==> config.mk <==
export PLATFORM = asap7
export DESIGN_NAME = uart_rx_param
export DESIGN_NICKNAME = d
export VERILOG_FILES = /design/src/rtl/uart_rx_pkg.sv /design/src/rtl/uart_rx_sampler.sv /design/src/rtl/uart_rx_param.sv
export SDC_FILE = /design/constraint.sdc
export NUM_CORES = 1
export LEC_CHECK = 0
export ABC_AREA = 1
export BUFFER_PORTS_ARGS = -buffer_cell BUFx4_ASAP7_75t_R
export CAP_MARGIN = 20
export CORE_ASPECT_RATIO = 1.25
export CORE_UTILIZATION = 40
export CORNER = BC
export CTS_CLUSTER_SIZE = 20
export DETAILED_ROUTE_END_ITERATION = 10
export PLACE_DENSITY = 0.57
export SKIP_CTS_REPAIR_TIMING = 1
export SYNTH_ARGS = -nofsm -noshare
export SYNTH_HDL_FRONTEND = slang
export SYNTH_HIERARCHICAL = 1
export SYNTH_MINIMUM_KEEP_SIZE = 0
export SYNTH_SLANG_ARGS = --single-unit
export TNS_END_PERCENT = 5
==> constraint.sdc <==
# times in ps, capacitances in fF
create_clock -name clk -period 340 [get_ports clk]
set_input_delay 17 -clock clk [delete_from_list [all_inputs] [get_ports clk]]
set_output_delay 17 -clock clk [all_outputs]
set_load 1 [all_outputs]
==> src/rtl/uart_rx_pkg.sv <==
// Shared types and constants for the parametrised UART receiver.
package uart_rx_pkg;

    typedef enum logic [2:0] {
        IDLE,
        START,
        DATA,
        PARITY,
        STOP
    } state_e;

    localparam logic PAR_EVEN = 1'b0;
    localparam logic PAR_ODD  = ~PAR_EVEN;

    localparam int unsigned MIN_PRESCALE = 4;

endpackage

==> src/rtl/uart_rx_sampler.sv <==
// Per-bit oversampling counter and bit-value sampler for uart_rx_param.
// UART_RX_MAJORITY_EN selects a 2-of-3 vote around the sample point instead of a single sample.
module uart_rx_sampler
    import uart_rx_pkg::*;
#(
    parameter int unsigned PRESCALE_W = 8
) (
    input  logic                  clk,
    input  logic                  rst,
    input  logic                  rx_s,
    input  logic                  start,
    input  logic [PRESCALE_W-1:0] prescale,
    output logic                  sample_c,
    output logic                  bit_c
);

    logic [PRESCALE_W-1:0] cnt_q, cnt_d;
    logic [PRESCALE_W-1:0] presc_q, presc_d;
    logic [PRESCALE_W-1:0] half;
    logic                  bit_done;
    logic                  mid_q, mid_d;
`ifdef UART_RX_MAJORITY_EN
    logic                  early_q, early_d;
`endif

    // The bit value is taken at cnt==P>>1 and handed to the FSM one cycle later, so the
    // decision cycle is the same whether or not the late majority sample is used.
    always_comb begin
        half     = presc_q >> 1;
        bit_done = (cnt_q == presc_q - PRESCALE_W'(1));
        sample_c = (cnt_q == half + PRESCALE_W'(1));
        presc_d  = presc_q;
        cnt_d    = bit_done ? '0 : cnt_q + PRESCALE_W'(1);
        mid_d    = (cnt_q == half) ? rx_s : mid_q;
`ifdef UART_RX_MAJORITY_EN
        early_d  = (cnt_q == half - PRESCALE_W'(1)) ? rx_s : early_q;
        bit_c    = (early_q & mid_q) | (early_q & rx_s) | (mid_q & rx_s);
`else
        bit_c    = mid_q;
`endif
        // Detection cycle counts as cnt 0; illegal prescales are clamped so the FSM always advances.
        if (start) begin
            cnt_d   = PRESCALE_W'(1);
            presc_d = (prescale < PRESCALE_W'(MIN_PRESCALE)) ? PRESCALE_W'(MIN_PRESCALE) : prescale;
        end
    end

    always_ff @(posedge clk) begin
        if (rst) begin
            cnt_q   <= '0;
            presc_q <= PRESCALE_W'(MIN_PRESCALE);
            mid_q   <= 1'b1;
`ifdef UART_RX_MAJORITY_EN
            early_q <= 1'b1;
`endif
        end else begin
            cnt_q   <= cnt_d;
            presc_q <= presc_d;
            mid_q   <= mid_d;
`ifdef UART_RX_MAJORITY_EN
            early_q <= early_d;
`endif
        end
    end

endmodule

==> src/rtl/uart_rx_param.sv <==
// Parametrised UART receiver: synchroniser, frame FSM, shift register, parity and stop checks.
// Optional build macro UART_RX_MAJORITY_EN enables 3-sample majority voting in uart_rx_sampler.
module uart_rx_param
    import uart_rx_pkg::*;
#(
    parameter int unsigned DATA_W     = 8,
    parameter int unsigned PRESCALE_W = 8
) (
    input  logic                  clk,
    input  logic                  rst,
    input  logic                  data,
    input  logic [PRESCALE_W-1:0] prescale,
    input  logic                  par_enable,
    input  logic                  par_type,
    input  logic                  stop_two,
    output logic [DATA_W-1:0]     data_out,
    output logic                  data_valid,
    output logic                  par_err,
    output logic                  stop_err,
    output logic                  busy
);

    localparam int unsigned CNT_W = $clog2(DATA_W);

    logic              sync1_q, sync1_d;
    logic              rx_s_q, rx_s_d;
    logic              rx_prev_q, rx_prev_d;
    state_e            state_q, state_d;
    logic [DATA_W-1:0] shift_q, shift_d;
    logic [CNT_W-1:0]  bit_cnt_q, bit_cnt_d;
    logic              par_en_q, par_en_d;
    logic              par_type_q, par_type_d;
    logic              stop_two_q, stop_two_d;
    logic              par_fail_q, par_fail_d;
    logic              stop_fail_q, stop_fail_d;
    logic [DATA_W-1:0] data_out_q, data_out_d;
    logic              data_valid_q, data_valid_d;
    logic              par_err_q, par_err_d;
    logic              stop_err_q, stop_err_d;
    logic              busy_q, busy_d;
    logic              start_c;
    logic              sample_c;
    logic              bit_c;
    logic              stop_bad;

    uart_rx_sampler #(
        .PRESCALE_W (PRESCALE_W)
    ) u_sampler (
        .clk      (clk),
        .rst      (rst),
        .rx_s     (rx_s_q),
        .start    (start_c),
        .prescale (prescale),
        .sample_c (sample_c),
        .bit_c    (bit_c)
    );

    always_comb begin
        sync1_d      = data;
        rx_s_d       = sync1_q;
        rx_prev_d    = rx_s_q;
        state_d      = state_q;
        shift_d      = shift_q;
        bit_cnt_d    = bit_cnt_q;
        par_en_d     = par_en_q;
        par_type_d   = par_type_q;
        stop_two_d   = stop_two_q;
        par_fail_d   = par_fail_q;
        stop_fail_d  = stop_fail_q;
        data_out_d   = data_out_q;
        data_valid_d = 1'b0;
        par_err_d    = 1'b0;
        stop_err_d   = 1'b0;
        start_c      = 1'b0;
        stop_bad     = stop_fail_q | ~bit_c;

        unique case (state_q)
            IDLE: begin
                // Edge, not level: a line stuck low after a bad stop bit cannot restart a frame.
                if (rx_prev_q && !rx_s_q) begin
                    start_c     = 1'b1;
                    state_d     = START;
                    bit_cnt_d   = '0;
                    par_en_d    = par_enable;
                    par_type_d  = par_type;
                    stop_two_d  = stop_two;
                    par_fail_d  = 1'b0;
                    stop_fail_d = 1'b0;
                end
            end
            START: begin
                if (sample_c) begin
                    state_d = bit_c ? IDLE : DATA;
                end
            end
            DATA: begin
                if (sample_c) begin
                    shift_d = {bit_c, shift_q[DATA_W-1:1]};
                    if (bit_cnt_q == CNT_W'(DATA_W - 1)) begin
                        bit_cnt_d = '0;
                        state_d   = par_en_q ? PARITY : STOP;
                    end else begin
                        bit_cnt_d = bit_cnt_q + CNT_W'(1);
                    end
                end
            end
            PARITY: begin
                if (sample_c) begin
                    if (bit_c != ((^shift_q) ^ (par_type_q == PAR_ODD))) begin
                        par_fail_d = 1'b1;
                    end
                    state_d = STOP;
                end
            end
            STOP: begin
                if (sample_c) begin
                    stop_fail_d = stop_bad;
                    if (!stop_two_q || bit_cnt_q == CNT_W'(1)) begin
                        state_d = IDLE;
                        if (!(par_fail_q || stop_bad)) begin
                            data_valid_d = 1'b1;
                            data_out_d   = shift_q;
                        end else begin
                            par_err_d  = par_fail_q;
                            stop_err_d = stop_bad;
                        end
                    end else begin
                        bit_cnt_d = CNT_W'(1);
                    end
                end
            end
            default: state_d = IDLE;
        endcase

        busy_d = (state_d != IDLE);
    end

    always_ff @(posedge clk) begin
        if (rst) begin
            sync1_q      <= 1'b1;
            rx_s_q       <= 1'b1;
            rx_prev_q    <= 1'b1;
            state_q      <= IDLE;
            shift_q      <= '0;
            bit_cnt_q    <= '0;
            par_en_q     <= 1'b0;
            par_type_q   <= 1'b0;
            stop_two_q   <= 1'b0;
            par_fail_q   <= 1'b0;
            stop_fail_q  <= 1'b0;
            data_out_q   <= '0;
            data_valid_q <= 1'b0;
            par_err_q    <= 1'b0;
            stop_err_q   <= 1'b0;
            busy_q       <= 1'b0;
        end else begin
            sync1_q      <= sync1_d;
            rx_s_q       <= rx_s_d;
            rx_prev_q    <= rx_prev_d;
            state_q      <= state_d;
            shift_q      <= shift_d;
            bit_cnt_q    <= bit_cnt_d;
            par_en_q     <= par_en_d;
            par_type_q   <= par_type_d;
            stop_two_q   <= stop_two_d;
            par_fail_q   <= par_fail_d;
            stop_fail_q  <= stop_fail_d;
            data_out_q   <= data_out_d;
            data_valid_q <= data_valid_d;
            par_err_q    <= par_err_d;
            stop_err_q   <= stop_err_d;
            busy_q       <= busy_d;
        end
    end

    assign data_out   = data_out_q;
    assign data_valid = data_valid_q;
    assign par_err    = par_err_q;
    assign stop_err   = stop_err_q;
    assign busy       = busy_q;

endmodule
After elaboration in Yosys (flattened, before gate mapping)
Cells that the tools add are included.
{ "classes": {"n_addsub": 4, "order_cmp": 1, "n_eq_ne": 16, "mux": 28, "bitwise_logic": 7, "reduce_logical": 20} }
{ "ops": {"columns": ["op", "n"], "rows": [
  ["two-way mux 3 bit", 13],
  ["== test 8 bit", 2],
  ["one-hot mux 3 bit (5 select lines)", 1],
  ["inequality test 2 bit (second input constant)", 6],
  ["two-way mux 1 bit", 9],
  ["one-hot mux 3 bit (3 select lines)", 1],
  ["adder 7 x 1 -> 8 bit (second input constant)", 1],
  ["adder 8 x 1 -> 8 bit (second input constant)", 1],
  ["== test 8 x 7 -> 1 bit", 1],
  ["< comparator 8 x 3 -> 1 bit (second input constant)", 1],
  ["two-way mux 8 bit", 1],
  ["AND reduction 4 bit", 2],
  ["XOR reduction 8 bit", 1],
  ["subtractor 8 x 1 -> 8 bit (second input constant)", 1],
  ["== test 3 x 1 -> 1 bit (second input constant)", 2],
  ["== test 3 x 2 -> 1 bit (second input constant)", 2],
  ["== test 3 bit (second input constant)", 2],
  ["nonzero test 3 bit", 2],
  ["inverter 1 bit", 5],
  ["AND reduction 5 bit", 1],
  ["OR reduction 5 bit", 1],
  ["one-hot mux 1 bit (2 select lines)", 2],
  ["AND reduction 2 bit", 2],
  ["nonzero test 2 bit", 2],
  ["other kinds (12)", 14]
]} }
{ "totals": {"ff_bits": 51, "inputBits": 14, "output_inout_bits": 12, "wordCells": 96} }

Longest topological paths before layout
Gate-level depths: netlist (run 1).
{ "depth": {"depth_word": 6, "mapped_depth": 13, "depth_no_buf": 13} }

Hierarchy
The synthesis (run 1) kept the hierarchy.
{ "by_module_without_submodules": {"columns": ["module", "instances", "cells_each", "area_per_inst_um2", "seq_area_each_um2"], "rows": [
  ["uart_rx_param", 1, 191, 24.786, 9.914],
  ["uart_rx_sampler", 1, 142, 17.890, 4.957]
]} }

Worst setup path after synthesis (run 1)
OpenSTA, ideal clock, no wires.
{ "synth_path": {"path_kind": "reg2reg", "startpoint": "register u_sampler.presc_q[2]", "endpoint": "register bit_cnt_q[0]", "setup_ps": 14.9, "arrival_time_ps": 286.2, "required_ps": 325.1, "slack_ps": 38.9, "stages_incl_launch_ff": 14, "path_buffers": 0, "synth_period_minus_slack_ps": 301.1, "cell_sequence": "DFFHQNx1 > NOR2x1 > NAND2x1 > NOR2x1 > AND3x1 > AOI21x1 > AND2x2 > NOR3x1 > INVx1 > AND3x1 > AO21x1 > OR2x2 > AO21x1 > NOR2x1"} }
{ "synth_between": {"elab_chain_len": 4, "elab_cells_between_ends": 5, "classes_between": "1 x add/sub; 3 x eq/ne; 1 x reduce/logical"} }
{ "synth_rtl": {"columns": ["item", "line", "text"], "rows": [
  ["from (decl)", "uart_rx_sampler.sv:18", "logic [PRESCALE_W-1:0] presc_q, presc_d;"],
  ["from (signal assigned)", "uart_rx_sampler.sv:51", "presc_q <= PRESCALE_W'(MIN_PRESCALE);"],
  ["from (signal assigned)", "uart_rx_sampler.sv:58", "presc_q <= presc_d;"],
  ["adder 7 x 1 -> 8 bit *", "uart_rx_sampler.sv:31", "sample_c = (cnt_q == half + PRESCALE_W'(1));"],
  ["== test 8 bit *", "uart_rx_sampler.sv:31", null],
  ["net sample_c", "uart_rx_param.sv:42", "logic sample_c;"],
  ["inequality test 2 bit (no line)", null, null],
  ["AND reduction 5 bit (no line) *", null, null],
  ["to (signal assigned)", "uart_rx_param.sv:162", "bit_cnt_q <= bit_cnt_d;"],
  ["to (decl)", "uart_rx_param.sv:30", "logic [CNT_W-1:0] bit_cnt_q, bit_cnt_d;"]
]} }
Mark *: on every way through the listed nets, which the timed path passes. The rest lies on a longest branch.
A chain may end at the register's enable or synchronous reset.

Final worst setup path (run 1)
{ "layout_path": {"startpoint": "register u_sampler.presc_q[1]", "endpoint": "register bit_cnt_q[0]"} }
Same word-level chain as after synthesis.

==> results of run 1 <==
==> tightest hold or removal path: stages <==
cell    delay (ps)
BUFx4           15
OA21x2          16
OA21x2          11
==> through the flow <==
step	cells	hold slack [ps]	power, mW
after global routing	463	0.1071	0.4772
after floorplan	333	16.97	0.3265
after detailed placement	436	31.16	0.3398
final	463	0.9579	0.4626
after global placement	436	31.26	0.3394
after CTS	444	-13.28	0.4614
==> sequential cells by signal (all words and copies together), names as in the netlist, 3 cells and up <==
signal / flops
data_out: 8
shift_q: 8
u_sampler/cnt_q: 8
state_q: 3
bit_cnt_q: 3
u_sampler/presc_q: 8
==> per-layer routing <==
metal | vias up | track usage [%]
M7 | - | 0
M6 | 0 | 0
M5 | 0 | 1.894
M4 | 15 | 1.912
M3 | 57 | 13.37
M2 | 1392 | 11.93
M1 | 1157 | -
==> worst max-delay path by stage <==
stage | end | from | slack, ps | cells past startpoint
after floorplan | bit_cnt_q[0]$_SDFFE_PP0P_ | u_sampler/presc_q[2]$_SDFFE_PP1P_ | 39 | 13
after global placement | bit_cnt_q[0]$_SDFFE_PP0P_ | u_sampler/presc_q[1]$_SDFFE_PP0P_ | 36 | 13
after detailed placement | bit_cnt_q[0]$_SDFFE_PP0P_ | u_sampler/presc_q[1]$_SDFFE_PP0P_ | 32 | 13
after CTS | bit_cnt_q[0]$_SDFFE_PP0P_ | u_sampler/presc_q[1]$_SDFFE_PP0P_ | 31 | 13
after global routing | bit_cnt_q[0]$_SDFFE_PP0P_ | u_sampler/presc_q[1]$_SDFFE_PP0P_ | 16 | 13
final | bit_cnt_q[0]$_SDFFE_PP0P_ | u_sampler/presc_q[1]$_SDFFE_PP0P_ | 30 | 13
==> cell usage after synthesis, types with 4 or more instances <==
cell type  count
INVx1         52
DFFHQNx1      51
NAND2x1       32
NOR2x1        28
XOR2x2        21
OA21x2        19
AOI21x1       15
OAI21x1       14
AO21x1        13
AND3x1        11
OA211x2       11
AND2x2         8
XNOR2x2        7
AO22x1         5
BUFx2          4
INVx2          4
NAND2x2        4
OR2x2          4
==> final cells by class <==
class / instances / area [um2]
Clock inverter: 2 / 0.1895
Clock buffer: 6 / 0.6269
Multi-Input combinational cell: 216 / 24.19
Timing Repair Buffer: 47 / 4.199
Tap cell: 84 / 2.449
Fill cell: 553 / 54.98
Sequential cell: 51 / 14.87
Inverter: 57 / 2.595
==> kinds of logic after synthesis <==
| logic type | synth area share (%) |
|---|---|
| flip-flops | 34.85 |
| buffers and inverters | 8.473 |
| AO/OA/AOI/OAI | 22.04 |
| AND/OR/NAND/NOR | 22.89 |
| XOR/XNOR | 11.75 |
==> power by group <==
group          leakage, nW  switching (mW)  internal, mW
clock                0.614          0.0806        0.0472
combinational         23.4          0.0467        0.0461
sequential            8.22         0.00805         0.234
==> placed cells by master (no fill, tap or decap), types with 4 or more instances in the layout <==
cell type | Yosys | routed
BUFx2 | 4 | 19
NAND2x1 | 32 | 32
AOI21x1 | 15 | 15
NAND2x2 | 4 | 4
XNOR2x2 | 7 | 7
AND3x1 | 11 | 11
AND2x2 | 8 | 8
OA211x2 | 11 | 11
AO21x1 | 13 | 13
DFFHQNx1 | 51 | 51
OAI21x1 | 14 | 14
OR2x2 | 4 | 4
INVx1 | 52 | 52
OA21x2 | 19 | 19
AO22x1 | 5 | 5
BUFx4 | 0 | 30
XOR2x2 | 21 | 21
NOR2x1 | 28 | 28
INVx2 | 4 | 4
==> flow_summary.yaml, run 1 <==
drt:
  wl_m4_um: 31
  drc: 0
  firstDrtPassIters: 2
  ant_nets: 0
  via_per_inst: 5.661
  vias: 2621
  m3_length_um: 392
  highest_layer: "M5"
  wl_per_cell_um: 1.527
  drt-total-wl_um: 707
  m2_length_um: 267
  dr.first_iter.drc_count: 46
grt:
  grt_pass1_wl_um: 1163
  grt_max_degree: 25
  overflow: 0
  grt_pass1_vias: 2573
  grtUsageTotal_pct: 6.027
sta:
  tightest_slew_ps: 120.3
  timing.fmax_ghz: 3.227
  skew_ps: 3.268
  slew_violations: 0
  rsz0062_at_grt: "false"
  finalWorstSetupSlack_ps: 30.07
  maxSlewHeadroom_pct: 62.40
  finalSetupTns_ps: 0
  fin_crit_sh_pct: 91.15
  finalSetupViolCount: 0
  hold_violations: 0
  layout_min_cycle_time_ps: 309.9
synthesis:
  ys_warn_count: 33
  ys.flop_type: "DFFHQNx1"
  ys_types: 35
  synth_top_cell_by_area: "DFFHQNx1"
  synthArstFlopShare_pct: 0
  synthesis.area_um2: 42.68
  synth_seq_cells: 51
  syn-num-nets: 347
  synthCells: 333
  ys_seq_area_share_pct: 34.85
  netlist.area_leader.share_pct: 34.85
  synth_area_leaders: "DFFHQNx1 (35%), XOR2x2 (7.9%), NAND2x1 (6.6%)"
  avgSynthCellArea_um2: 0.1282
floorplan:
  rows: 42
  die_x_um: 11.24
  start_util_pct: 40.99
  fp.dieArea_um2: 152.3
  die_y_um: 13.55
  ios: 26
  core-area_um2: 104.1
clocking:
  cts_tree: "done"
  cts.sinks: 51
  cts_buffers: 5
  clk_path_buf_depth: 2
  clk_pin_slew_ps: 23
  clk_latency_ps: 45
  h-tree-depth: 2
  root_buffer: "BUFx4"
worst_setup_path:
  cp-end-kind: "flip-flop"
  worstPathCellList: "NOR2x1 -> NAND2x1 -> NOR2x1 -> AND3x1 -> AOI21x1 -> AND2x2 -> NOR3x1 -> INVx1 -> AND3x1 -> AO21x1 -> OR2x2 -> AO21x1 -> NOR2x1"
  cp_max_fo: 6
  rrSetupSlack_ps: 30
  max_stage_delay_ps: 54
  r2r-end: "bit_cnt_q[0]$_SDFFE_PP0P_"
  critical_path_class: "reg -> reg"
  reg2reg_depth: 13
  cpMostUsedCell: "NOR2x1"
  path_delay_family: "simple AND/OR/NAND/NOR gates"
  cp.arrival_ps: 346
  path_buf_inv: 1
  start_kind: "flip-flop"
  slowest_stage: "DFFHQNx1"
  r2r-start: "u_sampler/presc_q[1]$_SDFFE_PP0P_"
  cp.required_ps: 376
layout:
  final_core_util_pct: 47.18
  syn_to_final_growth_pct: 15.10
  final_nets: 392
  final_area_um2: 49.12
  antenna_cells: 0
  drive_gt1_share_pct: 36.68
placed_design:
  place_ws_ps: 31.67
  gp_congestion: 0.5565
  numPortBuffers: 25
  dpl_cell_area_um2: 46.92
  hpwlAfterDp_um: 548.7
min_path:
  worstHoldEndpoint: "par_en_q$_SDFFE_PP0P_"
  worstHoldStart: "par_enable"
  hold_path_depth: 3
  min_path_type: "in -> reg"
pwr:
  ir_drop_v: 0.002793
  p_per_area_nw_per_um2: 9418
  p_leak_nw: 32.26
job:
  drv_cap: 0
status:
  outcome: "complete, no violations"
(Power assumes the default switching activity.)
==> run 2, diff against run 1 <==
==> constraint.sdc (replaced) <==
# times in ps, capacitances in fF
create_clock -name clk -period 390 [get_ports clk]
set_input_delay 19.5 -clock clk [delete_from_list [all_inputs] [get_ports clk]]
set_output_delay 19.5 -clock clk [all_outputs]
set_load 1 [all_outputs]
==> run 2 against run 1 <==
Combinational power shrank 18%. Setup slack gained 41 ps. Critical endpoint is now data_out[2]$_SDFFE_PP0P_. Largest power group unchanged. Sequential share of layout area grew 0.33 points. Critical path type unchanged. Highest routed layer unchanged.
==> flow_summary.yaml, run 2 (synthesis gave the netlist of run 1 again) <==
status:
  outcome: "complete, no violations"
drt:
  wl_m4_um: 31
  vias: 2694
  m2_length_um: 271
  m3_length_um: 391
  wl_per_cell_um: 1.580
  via_per_inst: 5.960
  dr.first_iter.drc_count: 24
  firstDrtPassIters: 2
  drc: 0
  ant_nets: 0
  drt-total-wl_um: 714
min_path:
  hold_path_depth: 3
  worstHoldStart: "rst"
  worstHoldEndpoint: "bit_cnt_q[2]$_SDFFE_PP0P_"
  min_path_type: "in -> reg"
sta:
  maxSlewHeadroom_pct: 61.85
  fin_crit_sh_pct: 81.87
  layout_min_cycle_time_ps: 319.3
  timing.fmax_ghz: 3.132
  rsz0062_at_grt: "false"
  finalSetupViolCount: 0
  tightest_slew_ps: 122.1
  holdWs_ps: 2.546
  skew_ps: 3.603
  hold_violations: 0
  slew_violations: 0
  finalSetupTns_ps: 0
layout:
  final_cell_mix: "INVx1 (52), DFFHQNx1 (51), NAND2x1 (32)"
  antenna_cells: 0
  num-fill-cells: 545
  final_nets: 381
  final_area_um2: 48.60
  final_common_cell: "INVx1"
  final_core_util_pct: 46.68
  drive_gt1_share_pct: 34.78
  syn_to_final_growth_pct: 13.87
clocking:
  clk_path_buf_depth: 2
  clk_latency_ps: 45
  cts_tree: "done"
  h-tree-depth: 2
  cts.sinks: 51
  root_buffer: "BUFx4"
  clk_pin_slew_ps: 22
  cts_buffers: 5
grt:
  grt_pass1_wl_um: 1160
  grt_max_degree: 25
  overflow: 0
  grtUsageTotal_pct: 6.002
  grt_pass1_vias: 2526
worst_setup_path:
  r2r-start: "u_sampler/presc_q[2]$_SDFFE_PP1P_"
  critical_path_class: "reg -> reg"
  cp_max_fo: 16
  r2r-end: "data_out[2]$_SDFFE_PP0P_"
  cpMostUsedCell: "NOR2x1"
  start_kind: "flip-flop"
  worstPathCellList: "NOR2x1 -> NAND2x1 -> NOR2x1 -> XOR2x2 -> NOR2x1 -> NAND3x1 -> NOR3x1 -> AND3x4 -> AND3x1 -> NAND2x1 -> OA211x2"
  rrSetupSlack_ps: 71
  cp.required_ps: 428
  reg2reg_depth: 11
  cp.arrival_ps: 357
  max_stage_delay_ps: 58
  cp-end-kind: "flip-flop"
  slowest_stage: "DFFHQNx1"
pwr:
  p_seq_share_pct: 49.6
  p_per_area_nw_per_um2: 8837
  power.switching_uw: 116.6
  finalPower_uw: 429.4
  ir_drop_v: 0.003899
  p_leak_nw: 32.00
  switching_share_pct: 27.14
  internal_power_uw: 312.8
  clockPowerShare_pct: 32.6
  pwr-share-comb_pct: 17.8
placed_design:
  dpl_cell_area_um2: 46.66
  numPortBuffers: 25
  hpwlAfterDp_um: 554.1
  gp_congestion: 0.5614
job:
  drv_cap: 0
floorplan:
  start_util_pct: 40.99
  ios: 26
  rows: 42
  die_y_um: 13.55
  die_x_um: 11.24
  core-area_um2: 104.1
  fp.dieArea_um2: 152.3
[run 2: worst max-delay path, delay by kind of cell (launching register included)]
family	cells	cell delay, ps
simple gates	9	197
flops	1	58
xor+xnor	1	30
compound gates	1	21
[run 2: final cells by class]
type                            instances  area (um2)  share of cell area, %
Multi-Input combinational cell        216       24.19                  49.77
Sequential cell                        51       14.87                  30.60
Timing Repair Buffer                   36       3.353                  6.901
Inverter                               57       2.595                  5.341
Tap cell                               84       2.449                  5.041
Clock buffer                            7       1.021                  2.100
Clock inverter                          1      0.1166                 0.2400
[run 2: power groups by stage]
stage | clock network (mW) | registers, mW | logic (mW)
2_1_floorplan | 0 | 0.218 | 0.0668
3_3_place_gp | 0 | 0.221 | 0.0741
3_5_place_dp | 0 | 0.221 | 0.0744
4_1_cts | 0.143 | 0.213 | 0.0745
5_1_grt | 0.148 | 0.214 | 0.0797
6_report | 0.140 | 0.213 | 0.0765
[run 2: worst max-delay path by stage]
| stage | start | end | slack, ps | cells after the start |
|---|---|---|---|---|
| after floorplan | u_sampler/presc_q[2]$_SDFFE_PP1P_ | bit_cnt_q[0]$_SDFFE_PP0P_ | 89 | 13 |
| after global placement | u_sampler/presc_q[2]$_SDFFE_PP1P_ | data_out[3]$_SDFFE_PP0P_ | 73 | 11 |
| after detailed placement | u_sampler/presc_q[2]$_SDFFE_PP1P_ | data_out[2]$_SDFFE_PP0P_ | 69 | 11 |
| after CTS | u_sampler/presc_q[2]$_SDFFE_PP1P_ | data_out[2]$_SDFFE_PP0P_ | 72 | 11 |
| after global routing | u_sampler/presc_q[2]$_SDFFE_PP1P_ | data_out[2]$_SDFFE_PP0P_ | 60 | 11 |
| final | u_sampler/presc_q[2]$_SDFFE_PP1P_ | data_out[2]$_SDFFE_PP0P_ | 71 | 11 |
[run 2: per-layer routing]
layer | vias to the layer above | global-route usage [%] | share of wire [%]
M1 | 1134 | - | -
M5 | 0 | 1.976 | 2.7
M3 | 74 | 13.50 | 55
M6 | 0 | 0 | 0
M7 | - | 0 | 0
M2 | 1467 | 11.60 | 38
M4 | 19 | 1.885 | 4.3
[run 2: metrics by stage]
step	instances	setup slack, ps
after floorplan	333	88.93
after global placement	433	73.02
after detailed placement	433	69.43
after CTS	441	72.10
after global routing	452	59.99
final	452	70.69
==> run 3, diff against run 2 <==
==> constraint.sdc (replaced) <==
# times in ps, capacitances in fF
create_clock -name clk -period 310 [get_ports clk]
set_input_delay 15.5 -clock clk [delete_from_list [all_inputs] [get_ports clk]]
set_output_delay 15.5 -clock clk [all_outputs]
set_load 1 [all_outputs]
==> run 3 against run 2 <==
Cell count rose by 3.5%. Largest power group unchanged. Clock-buffer cell count is the same. Non-clock buffer count rose by 16. Worst hold slack worse by 0.34 ps. Sequential power is 24% higher. Largest cell class unchanged. Critical path depth rose by 2.
==> flow_summary.yaml, run 3 (synthesis gave the netlist of run 1 again) <==
worst_setup_path:
  max_stage_delay_ps: 42
  r2r-start: "u_sampler/presc_q[3]$_SDFFE_PP0P_"
  r2r-end: "bit_cnt_q[0]$_SDFFE_PP0P_"
  reg2reg_depth: 13
  worstPathCellList: "INVx1 -> NAND2x1 -> NOR2x1 -> AND3x1 -> AOI21x1 -> AND2x2 -> NOR3x1 -> INVx1 -> AND3x1 -> AO21x1 -> OR2x2 -> AO21x1 -> NOR2x1"
  cp_max_fo: 6
  cp.required_ps: 346
  rrSetupSlack_ps: 14
  start_kind: "flip-flop"
  cp.arrival_ps: 332
  slowest_stage: "DFFHQNx1"
  critical_path_class: "reg -> reg"
  cp-end-kind: "flip-flop"
floorplan:
  die_y_um: 13.55
  rows: 42
  fp.dieArea_um2: 152.3
  start_util_pct: 40.99
  die_x_um: 11.24
  ios: 26
  core-area_um2: 104.1
sta:
  rsz0062_at_grt: "false"
  slew_violations: 0
  tightest_slew_ps: 123.4
  finalSetupTns_ps: 0
  hold_violations: 0
  maxSlewHeadroom_pct: 61.43
  finalWorstSetupSlack_ps: 13.51
  timing.fmax_ghz: 3.373
  layout_min_cycle_time_ps: 296.5
  skew_ps: 3.547
  finalSetupViolCount: 0
  fin_crit_sh_pct: 95.64
layout:
  syn_to_final_growth_pct: 16.88
  final_common_cell: "INVx1"
  final_cell_mix: "INVx1 (52), DFFHQNx1 (51), NAND2x1 (32)"
  final_nets: 397
  drive_gt1_share_pct: 37.50
  antenna_cells: 0
  finalNonFillerCells: 468
clocking:
  clk_latency_ps: 45
  cts_buffers: 5
  clk_pin_slew_ps: 23
  root_buffer: "BUFx4"
  cts.sinks: 51
  clk_path_buf_depth: 2
  h-tree-depth: 2
  cts_tree: "done"
drt:
  via_per_inst: 5.705
  wl_per_cell_um: 1.500
  dr.first_iter.drc_count: 30
  drt-total-wl_um: 702
  drc: 0
  ant_nets: 0
  firstDrtPassIters: 2
  vias: 2670
min_path:
  worstHoldEndpoint: "u_sampler/presc_q[2]$_SDFFE_PP1P_"
  min_path_type: "in -> reg"
  worstHoldStart: "prescale[2]"
  hold_path_depth: 4
grt:
  grt_pass1_wl_um: 1170
  grt_max_degree: 25
  overflow: 0
  grtUsageTotal_pct: 6.029
  grt_pass1_vias: 2625
placed_design:
  dp_cells: 439
  gp_congestion: 0.5780
  place_ws_ps: 16.07
  hpwlAfterDp_um: 548.3
  numPortBuffers: 25
status:
  outcome: "complete, no violations"
pwr:
  p_per_area_nw_per_um2: 10990
  p_leak_nw: 33.17
  ir_drop_v: 0.005048
  finalPower_uw: 548.2
job:
  drv_cap: 0
run 3: cell types whose count changed in the layout (fill, tap and decap cells not counted):
| cell | before | now |
|---|---|---|
| BUFx2 | 12 | 21 |
| BUFx3 | 0 | 6 |
| BUFx4f | 0 | 1 |
| INVx5 | 0 | 1 |
| INVx6 | 1 | 0 |
run 3: area by class of cell:
cell class              instances  area (um2)
repair buffers                 52       4.607
clock inverters                 1      0.1021
well taps                      84       2.449
flip-flops and latches         51       14.87
fillers                       548       54.22
multi-input cells             216       24.19
clock buffers                   7       1.064
inverters                      57       2.595
run 3: worst max path at each step:
stage / start / end / slack [ps]
floorplan: u_sampler/presc_q[2]$_SDFFE_PP1P_ / bit_cnt_q[0]$_SDFFE_PP0P_ / 9
global placement: u_sampler/presc_q[2]$_SDFFE_PP1P_ / bit_cnt_q[0]$_SDFFE_PP0P_ / 21
detailed placement: u_sampler/presc_q[3]$_SDFFE_PP0P_ / bit_cnt_q[0]$_SDFFE_PP0P_ / 16
CTS: u_sampler/presc_q[3]$_SDFFE_PP0P_ / bit_cnt_q[0]$_SDFFE_PP0P_ / 16
global route: u_sampler/presc_q[3]$_SDFFE_PP0P_ / bit_cnt_q[0]$_SDFFE_PP0P_ / 3
finish: u_sampler/presc_q[3]$_SDFFE_PP0P_ / bit_cnt_q[0]$_SDFFE_PP0P_ / 14
run 3: worst max-delay path, delay by kind of cell (launching register included):
family	cells	cell delay, ps
AO/OA/AOI/OAI	3	48
flip-flops	1	42
AND/OR/NAND/NOR	8	154
buffers and inverters	2	41
run 3: through the flow:
stage / area, um2 / utilization (%) / hold slack [ps]
after detailed placement: 47.18 / 45.32 / 31.28
after CTS: 48.35 / 46.44 / -14.20
after global routing: 49.88 / 47.91 / 1.857
after global placement: 47.18 / 45.32 / 31.61
after floorplan: 42.68 / - / 15.47
final: 49.88 / 47.91 / 2.206
run 3: where the power goes:
part           switching, mW  internal (mW)  total (mW)
Combinational         0.0516         0.0516       0.103
Sequential           0.00806          0.257       0.265
Clock                 0.0880         0.0923       0.180
Total                  0.148          0.400       0.548
run 3: per-layer routing:
metal,wire (um),GRT usage [%]
M7,0,0
M6,0,0
M5,18,1.784
M4,38,1.885
M3,393,13.94
M2,253,11.37
